**config.mk**
```make
export PLATFORM = ihp-sg13g2
export DESIGN_NAME = vector_op_sequencer
export DESIGN_NICKNAME = d
export VERILOG_FILES = /design/src/rtl/vector_op_sequencer.sv
export SDC_FILE = /design/constraint.sdc
export NUM_CORES = 1
export LEC_CHECK = 0
export BUFFER_PORTS_ARGS = -buffer_cell sg13g2_buf_2
export CAP_MARGIN = 30
export CORE_MARGIN = 18
export CORE_UTILIZATION = 43
export CTS_CLUSTER_SIZE = 5
export DETAILED_ROUTE_END_ITERATION = 8
export HOLD_SLACK_MARGIN = 0.06
export PLACE_DENSITY = 0.79
export SLEW_MARGIN = 20
export SYNTH_ARGS = -nofsm -noshare
export SYNTH_HDL_FRONTEND = slang
export SYNTH_SLANG_ARGS = --single-unit
```
**constraint.sdc**
```tcl
create_clock -name clk -period 1.1 [get_ports clk]
set_clock_uncertainty 0.2 [all_clocks]
set_input_delay 0.165 -clock clk [delete_from_list [all_inputs] [get_ports clk]]
set_output_delay 0.165 -clock clk [all_outputs]
set_load 0.05 [all_outputs]
```
**src/rtl/vector_op_sequencer.sv**
```systemverilog
// Single-issue sequencer for vector_element_alu: READ, EXEC and write-back, one command in flight.
// Latency: handshake c0, rf_re c1, alu_set c2, rf_we/done c3 (alu_en prompt), cmd_ready again c4.
// Backpressure: cmd_ready only in IDLE; optional perf counters under VSEQ_PERF_CNT_EN.
module vector_op_sequencer #(
  parameter int BITS     = 8,
  parameter int REG_AW   = 3,
  parameter int WAIT_MAX = 15
) (
  input  logic              clk,
  input  logic              rst_n,
  input  logic              cmd_valid,
  output logic              cmd_ready,
  input  logic [2:0]        cmd_op,
  input  logic [REG_AW-1:0] cmd_dst,
  input  logic [REG_AW-1:0] cmd_src_a,
  input  logic [REG_AW-1:0] cmd_src_b,
  input  logic              cmd_scalar_sel,
  input  logic [BITS-1:0]   cmd_scalar,
  output logic              rf_re,
  output logic [REG_AW-1:0] rf_ra_addr,
  output logic [REG_AW-1:0] rf_rb_addr,
  output logic [2:0]        alu_op_sel,
  output logic              alu_scalar_sel,
  output logic [BITS-1:0]   alu_scalar,
  output logic              alu_set,
  input  logic              alu_en,
  output logic              rf_we,
  output logic [REG_AW-1:0] rf_wa,
  output logic              busy,
  output logic              done,
  output logic              err,
  output logic [31:0]       perf_ops,
  output logic [31:0]       perf_busy
);

  localparam int CW = $clog2(WAIT_MAX + 1);

  typedef enum logic [1:0] {IDLE, READ, EXEC, WB} state_t;

  state_t            state_q, state_d;
  logic [2:0]        op_q, op_d;
  logic [REG_AW-1:0] dst_q, dst_d;
  logic [REG_AW-1:0] src_a_q, src_a_d;
  logic [REG_AW-1:0] src_b_q, src_b_d;
  logic              scalar_sel_q, scalar_sel_d;
  logic [BITS-1:0]   scalar_q, scalar_d;
  logic              err_q, err_d;
  logic [CW-1:0]     wait_cnt_q, wait_cnt_d;
  logic [CW-1:0]     wait_nx;

  assign wait_nx = wait_cnt_q + 1'b1;

  always_comb begin
    state_d      = state_q;
    op_d         = op_q;
    dst_d        = dst_q;
    src_a_d      = src_a_q;
    src_b_d      = src_b_q;
    scalar_sel_d = scalar_sel_q;
    scalar_d     = scalar_q;
    err_d        = err_q;
    wait_cnt_d   = wait_cnt_q;
    cmd_ready    = 1'b0;
    rf_re        = 1'b0;
    alu_set      = 1'b0;
    rf_we        = 1'b0;
    done         = 1'b0;
    case (state_q)
      IDLE: begin
        cmd_ready = 1'b1;
        if (cmd_valid) begin
          op_d         = cmd_op;
          dst_d        = cmd_dst;
          src_a_d      = cmd_src_a;
          src_b_d      = cmd_src_b;
          scalar_sel_d = cmd_scalar_sel;
          scalar_d     = cmd_scalar;
          err_d        = 1'b0;
          state_d      = READ;
        end
      end
      READ: begin
        rf_re   = 1'b1;
        state_d = EXEC;
      end
      EXEC: begin
        alu_set    = 1'b1;
        wait_cnt_d = '0;
        state_d    = WB;
      end
      WB: begin
        if (alu_en) begin
          rf_we   = 1'b1;
          done    = 1'b1;
          state_d = IDLE;
        end else begin
          wait_cnt_d = wait_nx;
          // Give up after WAIT_MAX idle WB cycles; nothing is written back.
          if (wait_nx == CW'(WAIT_MAX)) begin
            err_d   = 1'b1;
            state_d = IDLE;
          end
        end
      end
      default: state_d = IDLE;
    endcase
  end

  always_ff @(posedge clk or negedge rst_n) begin
    if (!rst_n) begin
      state_q      <= IDLE;
      op_q         <= '0;
      dst_q        <= '0;
      src_a_q      <= '0;
      src_b_q      <= '0;
      scalar_sel_q <= 1'b0;
      scalar_q     <= '0;
      err_q        <= 1'b0;
      wait_cnt_q   <= '0;
    end else begin
      state_q      <= state_d;
      op_q         <= op_d;
      dst_q        <= dst_d;
      src_a_q      <= src_a_d;
      src_b_q      <= src_b_d;
      scalar_sel_q <= scalar_sel_d;
      scalar_q     <= scalar_d;
      err_q        <= err_d;
      wait_cnt_q   <= wait_cnt_d;
    end
  end

  assign busy           = (state_q != IDLE);
  assign err            = err_q;
  assign rf_ra_addr     = src_a_q;
  assign rf_rb_addr     = src_b_q;
  assign rf_wa          = dst_q;
  assign alu_op_sel     = op_q;
  assign alu_scalar_sel = scalar_sel_q;
  assign alu_scalar     = scalar_q;

`ifdef VSEQ_PERF_CNT_EN
  logic [31:0] perf_ops_q, perf_ops_d;
  logic [31:0] perf_busy_q, perf_busy_d;

  always_comb begin
    perf_ops_d  = perf_ops_q;
    perf_busy_d = perf_busy_q;
    if (done && (perf_ops_q != 32'hFFFF_FFFF)) perf_ops_d = perf_ops_q + 32'd1;
    if (busy && (perf_busy_q != 32'hFFFF_FFFF)) perf_busy_d = perf_busy_q + 32'd1;
  end

  always_ff @(posedge clk or negedge rst_n) begin
    if (!rst_n) begin
      perf_ops_q  <= '0;
      perf_busy_q <= '0;
    end else begin
      perf_ops_q  <= perf_ops_d;
      perf_busy_q <= perf_busy_d;
    end
  end

  assign perf_ops  = perf_ops_q;
  assign perf_busy = perf_busy_q;
`else
  assign perf_ops  = 32'd0;
  assign perf_busy = 32'd0;
`endif

endmodule

```
**ihp-sg13g2_excerpts/config.mk**
```make
# Some lines of ihp-sg13g2/config.mk
# The design's config.mk overrides what is set with ?=.
export DONT_USE_CELLS += \
sg13g2_lgcp_1 \
sg13g2_sighold \
sg13g2_slgcp_1 \
sg13g2_dfrbp_2
export MIN_ROUTING_LAYER    ?= Metal2
export MAX_ROUTING_LAYER    ?= Metal5
```
**ihp-sg13g2_excerpts/tech.lef**
```lef
# Some lines of ihp-sg13g2/lef/sg13g2_tech.lef
LAYER Metal2
  TYPE ROUTING ;
  DIRECTION VERTICAL ;
  PITCH 0.48 ;
  WIDTH 0.20 ;
END Metal2
LAYER Metal3
  TYPE ROUTING ;
  DIRECTION HORIZONTAL ;
  PITCH 0.42 ;
  WIDTH 0.20 ;
END Metal3
LAYER Metal4
  TYPE ROUTING ;
  DIRECTION VERTICAL ;
  PITCH 0.48 ;
  WIDTH 0.20 ;
END Metal4
LAYER Metal5
  TYPE ROUTING ;
  DIRECTION HORIZONTAL ;
  PITCH 0.42 ;
  WIDTH 0.20 ;
END Metal5
# Some lines of ihp-sg13g2/lef/sg13g2_stdcell.lef
SITE CoreSite
  CLASS CORE ;
  SIZE 0.48 BY 3.78 ;
END CoreSite
```
**ihp-sg13g2_excerpts/setRC.tcl**
```tcl
# Some lines of ihp-sg13g2/setRC.tcl
# Resistance in kohm and capacitance in pF, per um of wire. Final timing uses extracted values instead.
set_layer_rc -layer Metal2 -resistance 2.53519E-03 -capacitance 1.69121E-04
set_layer_rc -layer Metal3 -resistance 1.54329E-03 -capacitance 1.82832E-04
set_layer_rc -layer Metal4 -resistance 6.31424E-04 -capacitance 1.66454E-04
set_layer_rc -layer Metal5 -resistance 6.84051E-04 -capacitance 8.57431E-05
set_wire_rc -signal -resistance 2.07259E-03 -capacitance 1.73072E-04
set_wire_rc -clock -resistance 2.48603E-03 -capacitance 1.44812E-04
```
**ihp-sg13g2_excerpts/cells.lib**
```liberty
/* Excerpt of the cell library that the flow read, with its values unchanged. Cells: for some kinds
   of gate, the type with the most instances after synthesis of the first run. Some cells of the
   worst setup path after layout of the first run are included. Some of that path's arcs have their
   delay table, in full. Other cells, attributes and tables are omitted. */
/* ihp-sg13g2/lib/sg13g2_stdcell_typ_1p20V_25C.lib */
library (sg13g2_stdcell_typ_1p20V_25C) {
  delay_model : table_lookup;
  capacitive_load_unit (1,pf);
  leakage_power_unit : "1pW";
  time_unit : "1ns";
  voltage_unit : "1V";
  nom_temperature : 25;
  nom_voltage : 1.2;
  operating_conditions (sg13g2_stdcell_typ_1p20V_25C) {
    process : 1;
    temperature : 25;
    voltage : 1.2;
  }
  lu_table_template (TIMING_DELAY_7x7ds1) {
    variable_1 : input_net_transition;
    variable_2 : total_output_net_capacitance;
  }
  cell (sg13g2_buf_1) {
    area : 7.2576;
    cell_leakage_power : 110.317;
    pin (X) {
      direction : "output";
      function : "A";
    }
    pin (A) {
      direction : "input";
      capacitance : 0.00226339;
      rise_capacitance : 0.00229273;
      fall_capacitance : 0.00223405;
    }
  }
  cell (sg13g2_buf_2) {
    area : 9.072;
    pin (X) {
      direction : "output";
      function : "A";
      timing () {
        related_pin : "A";
        timing_sense : positive_unate;
        timing_type : combinational;
        cell_fall (TIMING_DELAY_7x7ds1) {
          index_1 ("0.0186, 0.0966, 0.174, 0.3294, 0.6408, 1.263, 2.5074");
          index_2 ("0.001, 0.0468, 0.078, 0.1296, 0.216, 0.36, 0.6");
          values ( \
            "0.0610477, 0.122568, 0.157706, 0.215185, 0.311077, 0.470558, 0.736255", \
            "0.0973287, 0.160149, 0.195372, 0.252816, 0.348678, 0.508213, 0.773823", \
            "0.121182, 0.185907, 0.221283, 0.278717, 0.374545, 0.533945, 0.799671", \
            "0.154834, 0.224317, 0.259635, 0.317004, 0.4127, 0.572011, 0.837483", \
            "0.200369, 0.278554, 0.314848, 0.371552, 0.466412, 0.625818, 0.890958", \
            "0.25536, 0.348347, 0.386094, 0.442896, 0.537948, 0.696205, 0.961124", \
            "0.323575, 0.436744, 0.478766, 0.539276, 0.635419, 0.794093, 1.05872" \
          );
        }
      }
    }
    pin (A) {
      direction : "input";
      capacitance : 0.00261926;
      rise_capacitance : 0.002663;
      fall_capacitance : 0.00257552;
    }
  }
  cell (sg13g2_dfrbpq_1) {
    area : 48.9888;
    cell_leakage_power : 510.516;
    pin (Q) {
      direction : "output";
      function : "IQ";
    }
    pin (CLK) {
      direction : "input";
      capacitance : 0.00276968;
      rise_capacitance : 0.00296935;
      fall_capacitance : 0.00253673;
    }
    pin (D) {
      direction : "input";
      capacitance : 0.00141962;
      rise_capacitance : 0.00140953;
      fall_capacitance : 0.00142972;
    }
    pin (RESET_B) {
      direction : "input";
      capacitance : 0.00508666;
      rise_capacitance : 0.00509659;
      fall_capacitance : 0.00507838;
    }
    ff (IQ,IQN) {
      clear : "RESET_B'";
      clocked_on : "CLK";
      next_state : "D";
    }
  }
  cell (sg13g2_mux2_1) {
    area : 18.144;
    cell_leakage_power : 246.339;
    pin (X) {
      direction : "output";
      function : "(!S*A0)+(S*A1)";
    }
    pin (A0) {
      direction : "input";
      capacitance : 0.00278055;
      rise_capacitance : 0.00282301;
      fall_capacitance : 0.00273808;
    }
    pin (A1) {
      direction : "input";
      capacitance : 0.00288461;
      rise_capacitance : 0.0029269;
      fall_capacitance : 0.00284232;
    }
    pin (S) {
      direction : "input";
      capacitance : 0.00505031;
      rise_capacitance : 0.00509659;
      fall_capacitance : 0.00500403;
    }
  }
  cell (sg13g2_nor2_2) {
    area : 10.8864;
    pin (Y) {
      direction : "output";
      function : "!(A+B)";
      timing () {
        related_pin : "B";
        timing_sense : negative_unate;
        timing_type : combinational;
        cell_rise (TIMING_DELAY_7x7ds1) {
          index_1 ("0.0186, 0.0966, 0.174, 0.3294, 0.6408, 1.263, 2.5074");
          index_2 ("0.001, 0.0234, 0.039, 0.0648, 0.108, 0.18, 0.3");
          values ( \
            "0.0310609, 0.0993172, 0.144975, 0.219761, 0.344584, 0.552478, 0.899323", \
            "0.0515849, 0.133242, 0.179925, 0.255235, 0.380412, 0.588677, 0.935714", \
            "0.062146, 0.161613, 0.212425, 0.289809, 0.415365, 0.623506, 0.970105", \
            "0.0767924, 0.204997, 0.266687, 0.354271, 0.486423, 0.696637, 1.04305", \
            "0.0960221, 0.26652, 0.346924, 0.456857, 0.612191, 0.839146, 1.19266", \
            "0.121341, 0.34647, 0.454533, 0.599503, 0.797765, 1.07213, 1.46405", \
            "0.153764, 0.45101, 0.594452, 0.790402, 1.05603, 1.41106, 1.90204" \
          );
        }
      }
    }
    pin (A) {
      direction : "input";
      capacitance : 0.00580332;
      rise_capacitance : 0.0057576;
      fall_capacitance : 0.00584904;
    }
    pin (B) {
      direction : "input";
      capacitance : 0.00560432;
      rise_capacitance : 0.00575112;
      fall_capacitance : 0.00545751;
    }
  }
  cell (sg13g2_nor2b_1) {
    area : 9.072;
    cell_leakage_power : 130.258;
    pin (Y) {
      direction : "output";
      function : "!(A+!B_N)";
    }
    pin (A) {
      direction : "input";
      capacitance : 0.00292348;
      rise_capacitance : 0.00299738;
      fall_capacitance : 0.00284958;
    }
    pin (B_N) {
      direction : "input";
      capacitance : 0.00226593;
      rise_capacitance : 0.00229613;
      fall_capacitance : 0.00223574;
    }
  }
}
```
======== Yosys cells after proc, flatten, opt, wreduce, memory -nomap -nowiden ========
Index checks and enable logic that the tools add are counted.
word-level totals
  output and inout bits ................... 92
  input bits .............................. 25
  logic and storage cells ................. 41
  register bits ........................... 28
operators by class
  multiplexer cells ....................... 15
  equality and inequality tests ........... 8
  reductions and logical operators ........ 8
  add/sub/neg operators ................... 1
operators with widths
  cell                                            count
  2-to-1 mux 1 bit                                8
  one-hot mux 2 bit (4 select lines)              1
  one-hot mux 4 bit (2 select lines)              1
  2-to-1 mux 2 bit                                3
  != test 2 bit (second input constant)           3
  AND reduction 2 bit                             3
  nonzero test 2 bit                              3
  adder 4 x 1 -> 4 bit (second input constant)    1
  == test 2 bit (second input constant)           2
  == test 4 bit (second input constant)           1
  2-to-1 mux 4 bit                                1
  AND reduction 4 bit                             1
  != test 3 bit (second input constant)           1
  == test 2 x 1 -> 1 bit (second input constant)  1
  zero test 2 bit                                 1
  one-hot mux 1 bit (2 select lines)              1

======== Logic depth before layout (Yosys ltp) ========
Gate-level depths: netlist of the first run.
  word-level depth ........................ 5
  mapped depth ............................ 5
  depth with buffers taken out ............ 3

======== Least setup slack after synthesis of the first run ========
No wires, ideal clock.
  kind .................................... reg2out
  from .................................... reg state_q[1]
  to ...................................... out rf_we
  cell stages (with the launch flop) ...... 5
  buffers on the path ..................... 2
  data arrival time ....................... 1040 ps
  data required time ...................... 735 ps
  slack ................................... -305 ps
  path through ............................ dfrbpq_1 buf_2 nand2_1 nor2_1 buf_1
between the ends
  longest elaborated chain between the ends .. 2
RTL lines
  item                      line  RTL
  start: declaration        40    state_t state_q, state_d;
  start signal: assignment  121   state_q <= state_d;
  == test 2 bit             --
  2-to-1 mux 1 bit          --
  end: declaration          27    output logic rf_we,
No other way between the ends.

======== Final worst setup path of the first run ========
  from .................................... reg state_q[0]
  to ...................................... out cmd_ready
between the ends
  longest elaborated chain between the ends .. 2
RTL lines
  item              line  RTL
  zero test 2 bit   68    case (state_q)
  2-to-1 mux 1 bit  68
  end: declaration  12    output logic cmd_ready,
No other way between the ends.

======== Use of the excerpt's cells after synthesis of the first run ========
instances and area
  library cell      count  total area (µm²)
  buf_1             65     471.7
  dfrbpq_1          28     1371.7
  mux2_1            23     417.3
  nor2b_1           7      63.5
  nor2_2            1      10.9
  buf_2             1      9.1
  other types (16)  33     344.7
  all cells         158    2688.9

======== Slew, load and delay along the final worst setup path of the first run ========
With extracted wires. A load is pins plus wire; the timer also models wire resistance, so a delay can differ from the table's value at that load.
launch
  kind .................................... reg2out
  clock arrival at the launching flip-flop .. 0.1900 ns
arcs
  library cell  arc       edge in and out  wire delay to the input (ns)  input transition (ns)  fanout  output load (pF)  arc delay (ns)
  dfrbpq_2      CLK -> Q  rise -> fall     0.0000                        0.0480                 4       0.0249            0.2134
  buf_2         A -> X    fall -> fall     0.0002                        0.0507                 1       0.0069            0.0839
  nor2_2        B -> Y    fall -> rise     0.0001                        0.0247                 5       0.0287            0.1173
  buf_4         A -> X    rise -> rise     0.0002                        0.1326                 1       0.0520            0.1689
end of the path
  data arrival time ....................... 0.7746 ns
  data required time ...................... 0.7350 ns
  slack ................................... -0.0396 ns

==> out/summary.txt, run 1 <==
CTS root buffer: buf_4
CP startpoint kind: register
Max H-tree Level: 2
R2r endpoint: alu_scalar[0]
Clock slew at reported path FFs: 0.05 ns
Final period util: 104%
Worst-path cell chain: buf_2 -> nor2_2 -> buf_4
Num Clock Sinks: 28
Failing checks: setup timing
Sequential Power Share: 45.6%
Tap cell count: 0
Min Tclk post-route: 1.14 ns
CP delay by family, top: buffers and inverters
Row cnt: 20
Instance area after placement: 3160 µm²
First-pass GRT wire length: 8770 µm
Largest net degree at the start of global routing: 9
Logic pwr share: 47.1%
Clk pwr share: 7.3%
Distinct cells, synth: 22
NetSw: 0.00183 W
Detailed Place HPWL: 4780 µm
Crit path from: state_q[0]
Fillers: 272
Sequential cell area: 1380 µm²
Starting Density: 45.2%
Power Dens Cells: 1290 nW/µm²
F_max: 878 MHz
RSZ-0062 raised after global routing: yes
Maximum vdd drop: 11200 µV
Drt via density: 4.36
Critical path endpoint: cmd_ready
Vias in the first global route: 1158
Outcome: finished with violations
GPL Wtd Cong: 0.552
Final Power: 0.00497 W
Int Power: 0.00315 W
Highest Signal Layer: Metal4
Fin. max-slew vios: 0
Max-cap violation count: 0
Die width: 115 µm
Initial antenna violation count: 0
Commonest non-fill, non-tap cell in the layout: tielo
Ant diodes: 0
Final Hold Viols: 0
Post-synthesis register bit count: 28
First DRT Iteration DRCs: 26
Number of port buffers: 52
I/O pins: 117
Routed Wire Length: 6670 µm
Metal4 routed WL: 33 µm
FF-to-FF Start: state_q[0]
Setup WS pre-CTS: 0.0738 ns
Vias: 1098
Worst-Skew Late Latency: 0.19 ns
Sw frac: 36.8%
Post-Syn Area: 2690 µm²
Area occupied by multi-input gates: 749 µm²
Measured slew at the worst slew-check pin: 0.159 ns
Reg2reg setup slack: -0.04 ns
Clock Path Buffers: 2
Setup TNS: -0.667 ns
Total CTS buffers: 5
Worst Hold Class: reg2reg
Nets@finish: 279
Die Ht: 115 µm
Antenna-violating nets left: 0
CP endpoint kind: output port
Req. time, crit path: 0.73 ns
Worst setup path category: reg2out
Crit-path slowest cell: dfrbpq_2
CP Depth: 3
Final worst slack: -0.0396 ns
Wl on Metal2: 3680 µm
CTS tree: built
Max-fanout violation count: 0
Max FO, Critical Path: 5
WL per Instance: 26.5 µm
Reg2Reg Depth: 5
Buffer and inverter count on the worst path: 2
Worst path max stage delay: 0.21 ns
Syn-to-layout area delta: 43.2%
Metal3 routed WL: 2960 µm
Commonest cells after routing, fill and taps aside: 64 x tielo, 50 x buf_2, 26 x dfrbpq_1, 25 x dlygate4sd3_1, 23 x mux2_1
Die footprint: 13200 µm²
Avg Cell Area, Syn: 17.0 µm²
Grt total ovfl: 0
Finished Cell Area: 3850 µm²
Share of cells above drive strength 1: 30.2%
Seq/Total Area, Yosys: 51.0%
Total track usage: 6.40%
Static leakage: 168 nW
Detailed-route DRC error count: 0
Gate Count Post-Synth: 158
Pre-antenna DRT Iters: 4
Synthesis Warnings: 1
Final setup fails: 25
Core area: 5950 µm²
Worst EP arrival: 0.77 ns
Max-slew headroom: 93.7%
==> tightest hold or removal path, cell delays in order (launching register included) <==
cell and delay, ns:
dfrbpq_1 0.19, inv_1 0.03, a22oi_1 0.04
==> state kept, by name, summed over array words and instances (netlist names) <==
signal	count
alu_scalar	8
wait_cnt_q	4
alu_op_sel	3
rf_ra_addr	3
rf_rb_addr	3
rf_wa	3
state_q	2
alu_scalar_sel	1
err	1
==> power groups by stage <==
stage / Sequential, W / Clock, W / Combinational, W
after global routing: 0.00231 / 0.000403 / 0.00245
after floorplan: 0.00286 / 0 / 0.000988
after detailed placement: 0.00226 / 0 / 0.00201
final: 0.00227 / 0.000364 / 0.00234
after CTS: 0.00226 / 0.000372 / 0.00222
after global placement: 0.00226 / 0 / 0.00200
==> kinds of logic (layout without fill, tap and decap cells) <==
kind of cell | count (synthesis) | in the layout | share of synthesized area (%)
buffers and inverters | 74 | 105 | 21.5
flip-flops | 28 | 28 | 51.0
AND/OR/NAND/NOR | 24 | 24 | 8.64
AO/OA/AOI/OAI | 8 | 8 | 3.04
other | 1 | 64 | 0.270
multiplexers | 23 | 23 | 15.5
==> synthesized netlist by cell type, drive strengths merged <==
library cell / number / area, µm²
inv: 5 / 27.2
nor2: 3 / 25.4
or4: 2 / 29.0
mux2: 23 / 417
tielo: 1 / 7.26
nand3b: 1 / 12.7
a22oi: 1 / 10.8
a21o: 2 / 25.4
and2: 1 / 9.07
a21oi: 1 / 9.07
nand2b: 3 / 27.2
o21ai: 4 / 36.3
or3: 1 / 12.7
nor2b: 7 / 63.5
buf: 69 / 552
nand2: 3 / 25.4
nand3: 3 / 27.2
dfrbpq: 28 / 1370
==> stage by stage <==
stage,hold slack (ns),utilization (%),cells
2_1_floorplan,0.0439,-,221
3_3_place_gp,0.0756,53.1,215
3_5_place_dp,0.0768,53.1,215
4_1_cts,0.0614,62.9,245
5_1_grt,0.101,64.7,252
6_report,0.0916,64.7,252
==> cell type report <==
type,instances,area share [%]
multi-input cells,55,19.5
clock buffers,5,1.89
tie cells,64,12.1
inverters,5,0.754
flip-flops and latches,28,35.7
repair buffers,95,30.1
==> routing by layer <==
layer	vias up	GRT usage, %
Metal5	-	0
Metal4	0	0
Metal3	10	10.5
Metal2	487	15.7
Metal1	601	-
==> worst min path at each step <==
stage / slack [ns] / end / startpoint / cells after the start
floorplan: 0.04 / err / cmd_valid / 1
global placement: 0.08 / err / err / 2
detailed placement: 0.08 / err / err / 2
CTS: 0.06 / rf_wa[1] / cmd_valid / 3
global route: 0.10 / wait_cnt_q[0] / alu_en / 3
finish: 0.09 / err / err / 2
==> repair_timing <==
| action | CTS | global route |
|---|---|---|
| hold buffers | 25 | 0 |
| pin swaps | 0 | 3 |
| gates cloned | 0 | 0 |
| setup endpoints to repair | 6 | 21 |
| endpoints found under the hold margin | 28 | 0 |
| resized for setup | 17 | 10 |
| setup buffers | 1 | 7 |
Note: power is estimated with default switching activity, not from simulation.
==> inputs of run 2 (changes only) <==
ABC_AREA = 1   (was default)
CORE_UTILIZATION = 38   (was 43)
PLACE_DENSITY = 0.74   (was 0.79)
clock period = 0.95 ns   (was 1.1 ns; I/O delays follow)
==> out/summary.txt, run 2 <==
Most used cell, CP: buf_2
Min Tclk post-route: 1.05 ns
Max FO, Critical Path: 5
Worst-Skew Late Latency: 0.19 ns
Ant diodes: 0
First-pass GRT wire length: 8880 µm
Worst path max stage delay: 0.21 ns
Setup TNS: -2.52 ns
Worst EP arrival: 0.93 ns
Utilization after layout: 59.0%
Final worst slack: -0.0951 ns
Initial antenna violation count: 0
Pre-antenna DRT Iters: 4
Worst Hold Class: in2reg
Max reg flops: 8
Distinct cells, synth: 17
Antenna-violating nets left: 0
Post-Syn Area: 2590 µm²
Outcome: finished with violations
Measured slew at the worst slew-check pin: 0.201 ns
Failing checks: setup timing
Final period util: 110%
Top cells by count, synth: 65 x buf_1, 28 x dfrbpq_1, 19 x mux2_1
Hold path start: alu_en
Max-fanout violation count: 0
Most common cell in the netlist: buf_1
Row cnt: 21
Final setup fails: 33
Die Ht: 119 µm
CTS root buffer: buf_4
Vias: 1075
CP startpoint kind: register
I/O pins: 117
RSZ-0062 raised after global routing: yes
CTS tree: built
Metal4 routed WL: 30 µm
Clock Path Buffers: 2
Power Dens Cells: 1510 nW/µm²
Post-synthesis register bit count: 28
Synthesis Warnings: 1
Hold path depth: 4
Metal3 routed WL: 2700 µm
Maximum vdd drop: 6820 µV
Max-slew headroom: 92.0%
Vias in the first global route: 1229
Fin. max-slew vios: 0
Worst setup path category: reg2reg
WL per Instance: 24.1 µm
F_max: 957 MHz
Static leakage: 200 nW
Final Hold Viols: 0
Wl on Metal2: 3450 µm
Die width: 119 µm
Syn-to-layout area delta: 48.3%
Total track usage: 5.90%
Max H-tree Level: 2
Worst-path cell chain: nor2_2 -> buf_2 -> nand2_2 -> buf_2 -> mux2_1
Req. time, crit path: 0.83 ns
FF-to-FF Start: state_q[1]
Commonest cells after routing, fill and taps aside: 64 x tielo, 52 x buf_2, 25 x dfrbpq_1, 23 x dlygate4sd3_1, 19 x mux2_1
Core area: 6520 µm²
Commonest non-fill, non-tap cell in the layout: tielo
Reg2Reg Depth: 5
Total CTS buffers: 5
Grt total ovfl: 0
Fillers: 337
Yosys top cell area share: 52.9%
Seq/Total Area, Yosys: 52.9%
Tap cell count: 0
Detailed Place HPWL: 4820 µm
Share of cells above drive strength 1: 33.6%
Drt via density: 4.20
Number of port buffers: 52
Max-cap violation count: 0
Nets@finish: 280
GPL Wtd Cong: 0.579
Clock slew at reported path FFs: 0.05 ns
Avg Cell Area, Syn: 16.6 µm²
Setup WS pre-CTS: -0.00509 ns
Gate Count Post-Synth: 156
Cell taking the most area after synthesis: dfrbpq_1
Crit-path slowest cell: dfrbpq_2
WHS Endpoint: err
Synth Flop Type: dfrbpq_1
Non-filler instance count after layout: 256
Synth top area cells: dfrbpq_1 53%, buf_1 18%, mux2_1 13%, a21oi_1 2.4%, nand2_1 2.0%
Num Clock Sinks: 28
Largest net degree at the start of global routing: 9
Post-Place Cells: 216
Detailed-route DRC error count: 0
Die footprint: 14100 µm²
Routed Wire Length: 6180 µm
First DRT Iteration DRCs: 38
R2r endpoint: rf_ra_addr[2]
Reg2reg setup slack: -0.1 ns
Starting Density: 39.8%
CP endpoint kind: register
Hold_buf cts: 23
==> run 2: cell count changes after synthesis, moves of 4 or more <==
cell / before / now
a21oi_1: 1 / 7
nand2_1: 2 / 7
nor2_1: 2 / 6
mux2_1: 23 / 19
nor2b_1: 7 / 2
==> run 2: how the worst max path moves through the flow <==
stage	from	slack [ns]	cells after the start	end
2_1_floorplan	state_q[0]	-0.20	4	alu_scalar[5]
3_3_place_gp	state_q[0]	-0.01	4	state_q[1]
3_5_place_dp	state_q[0]	-0.005	4	alu_op_sel[1]
4_1_cts	state_q[0]	-0.09	4	busy
5_1_grt	state_q[0]	-0.15	3	done
6_report	state_q[1]	-0.1	5	rf_ra_addr[2]
==> run 2: power by group <==
group | internal [W] | switching (W)
sequential | 0.00235 | 0.000225
clock | 0.000230 | 0.000235
combinational | 0.00104 | 0.00171
total | 0.00362 | 0.00217
==> run 2: through the flow <==
stage,hold slack [ns],cell area [µm²],total power (W)
after floorplan,0.0395,3060,0.00432
after global placement,0.0708,3140,0.00489
after detailed placement,0.0785,3140,0.00492
after CTS,-0.0155,3790,0.00571
after global routing,0.00793,3840,0.00604
final,0.00435,3840,0.00579
==> run 2: logic make-up after synthesis <==
| logic type | share of synthesized area, % |
|---|---|
| buffers and inverters | 21.5 |
| other | 0.280 |
| AO/OA/AOI/OAI | 3.50 |
| flip-flops | 52.9 |
| multiplexers | 14.8 |
| AND/OR/NAND/NOR | 7.00 |
==> run 2: worst max-delay path, delay by kind of cell (launching register included) <==
family,cells,cell delay (ns)
buffers and inverters,2,0.21
DFF,1,0.21
and+or+nand+nor,2,0.18
muxes,1,0.13
==> run 2: final cells by class <==
class | instances | area [µm²] | area share (%)
Clock buffer | 8 | 94.3 | 2.45
Timing Repair Buffer | 96 | 1180 | 30.6
Inverter | 7 | 41.7 | 1.09
Multi-Input combinational cell | 53 | 689 | 17.9
Sequential cell | 28 | 1380 | 35.8
Tie cell | 64 | 464 | 12.1
==> run 2: metal layers <==
layer	vias to the layer above	share of wire (%)	global-route usage, %
Metal1	594	-	-
Metal5	-	0	0
Metal3	2	44	9.44
Metal4	0	0.49	0
Metal2	479	56	14.8
==> run 2: repair_timing <==
action | 4_1_cts | 5_1_grt
endpoints found under the setup margin | 26 | 34
gates resized for setup | 23 | 7
hold endpoints to repair | 31 | 3
pin swaps | 3 | 6
setup buffers | 6 | 3
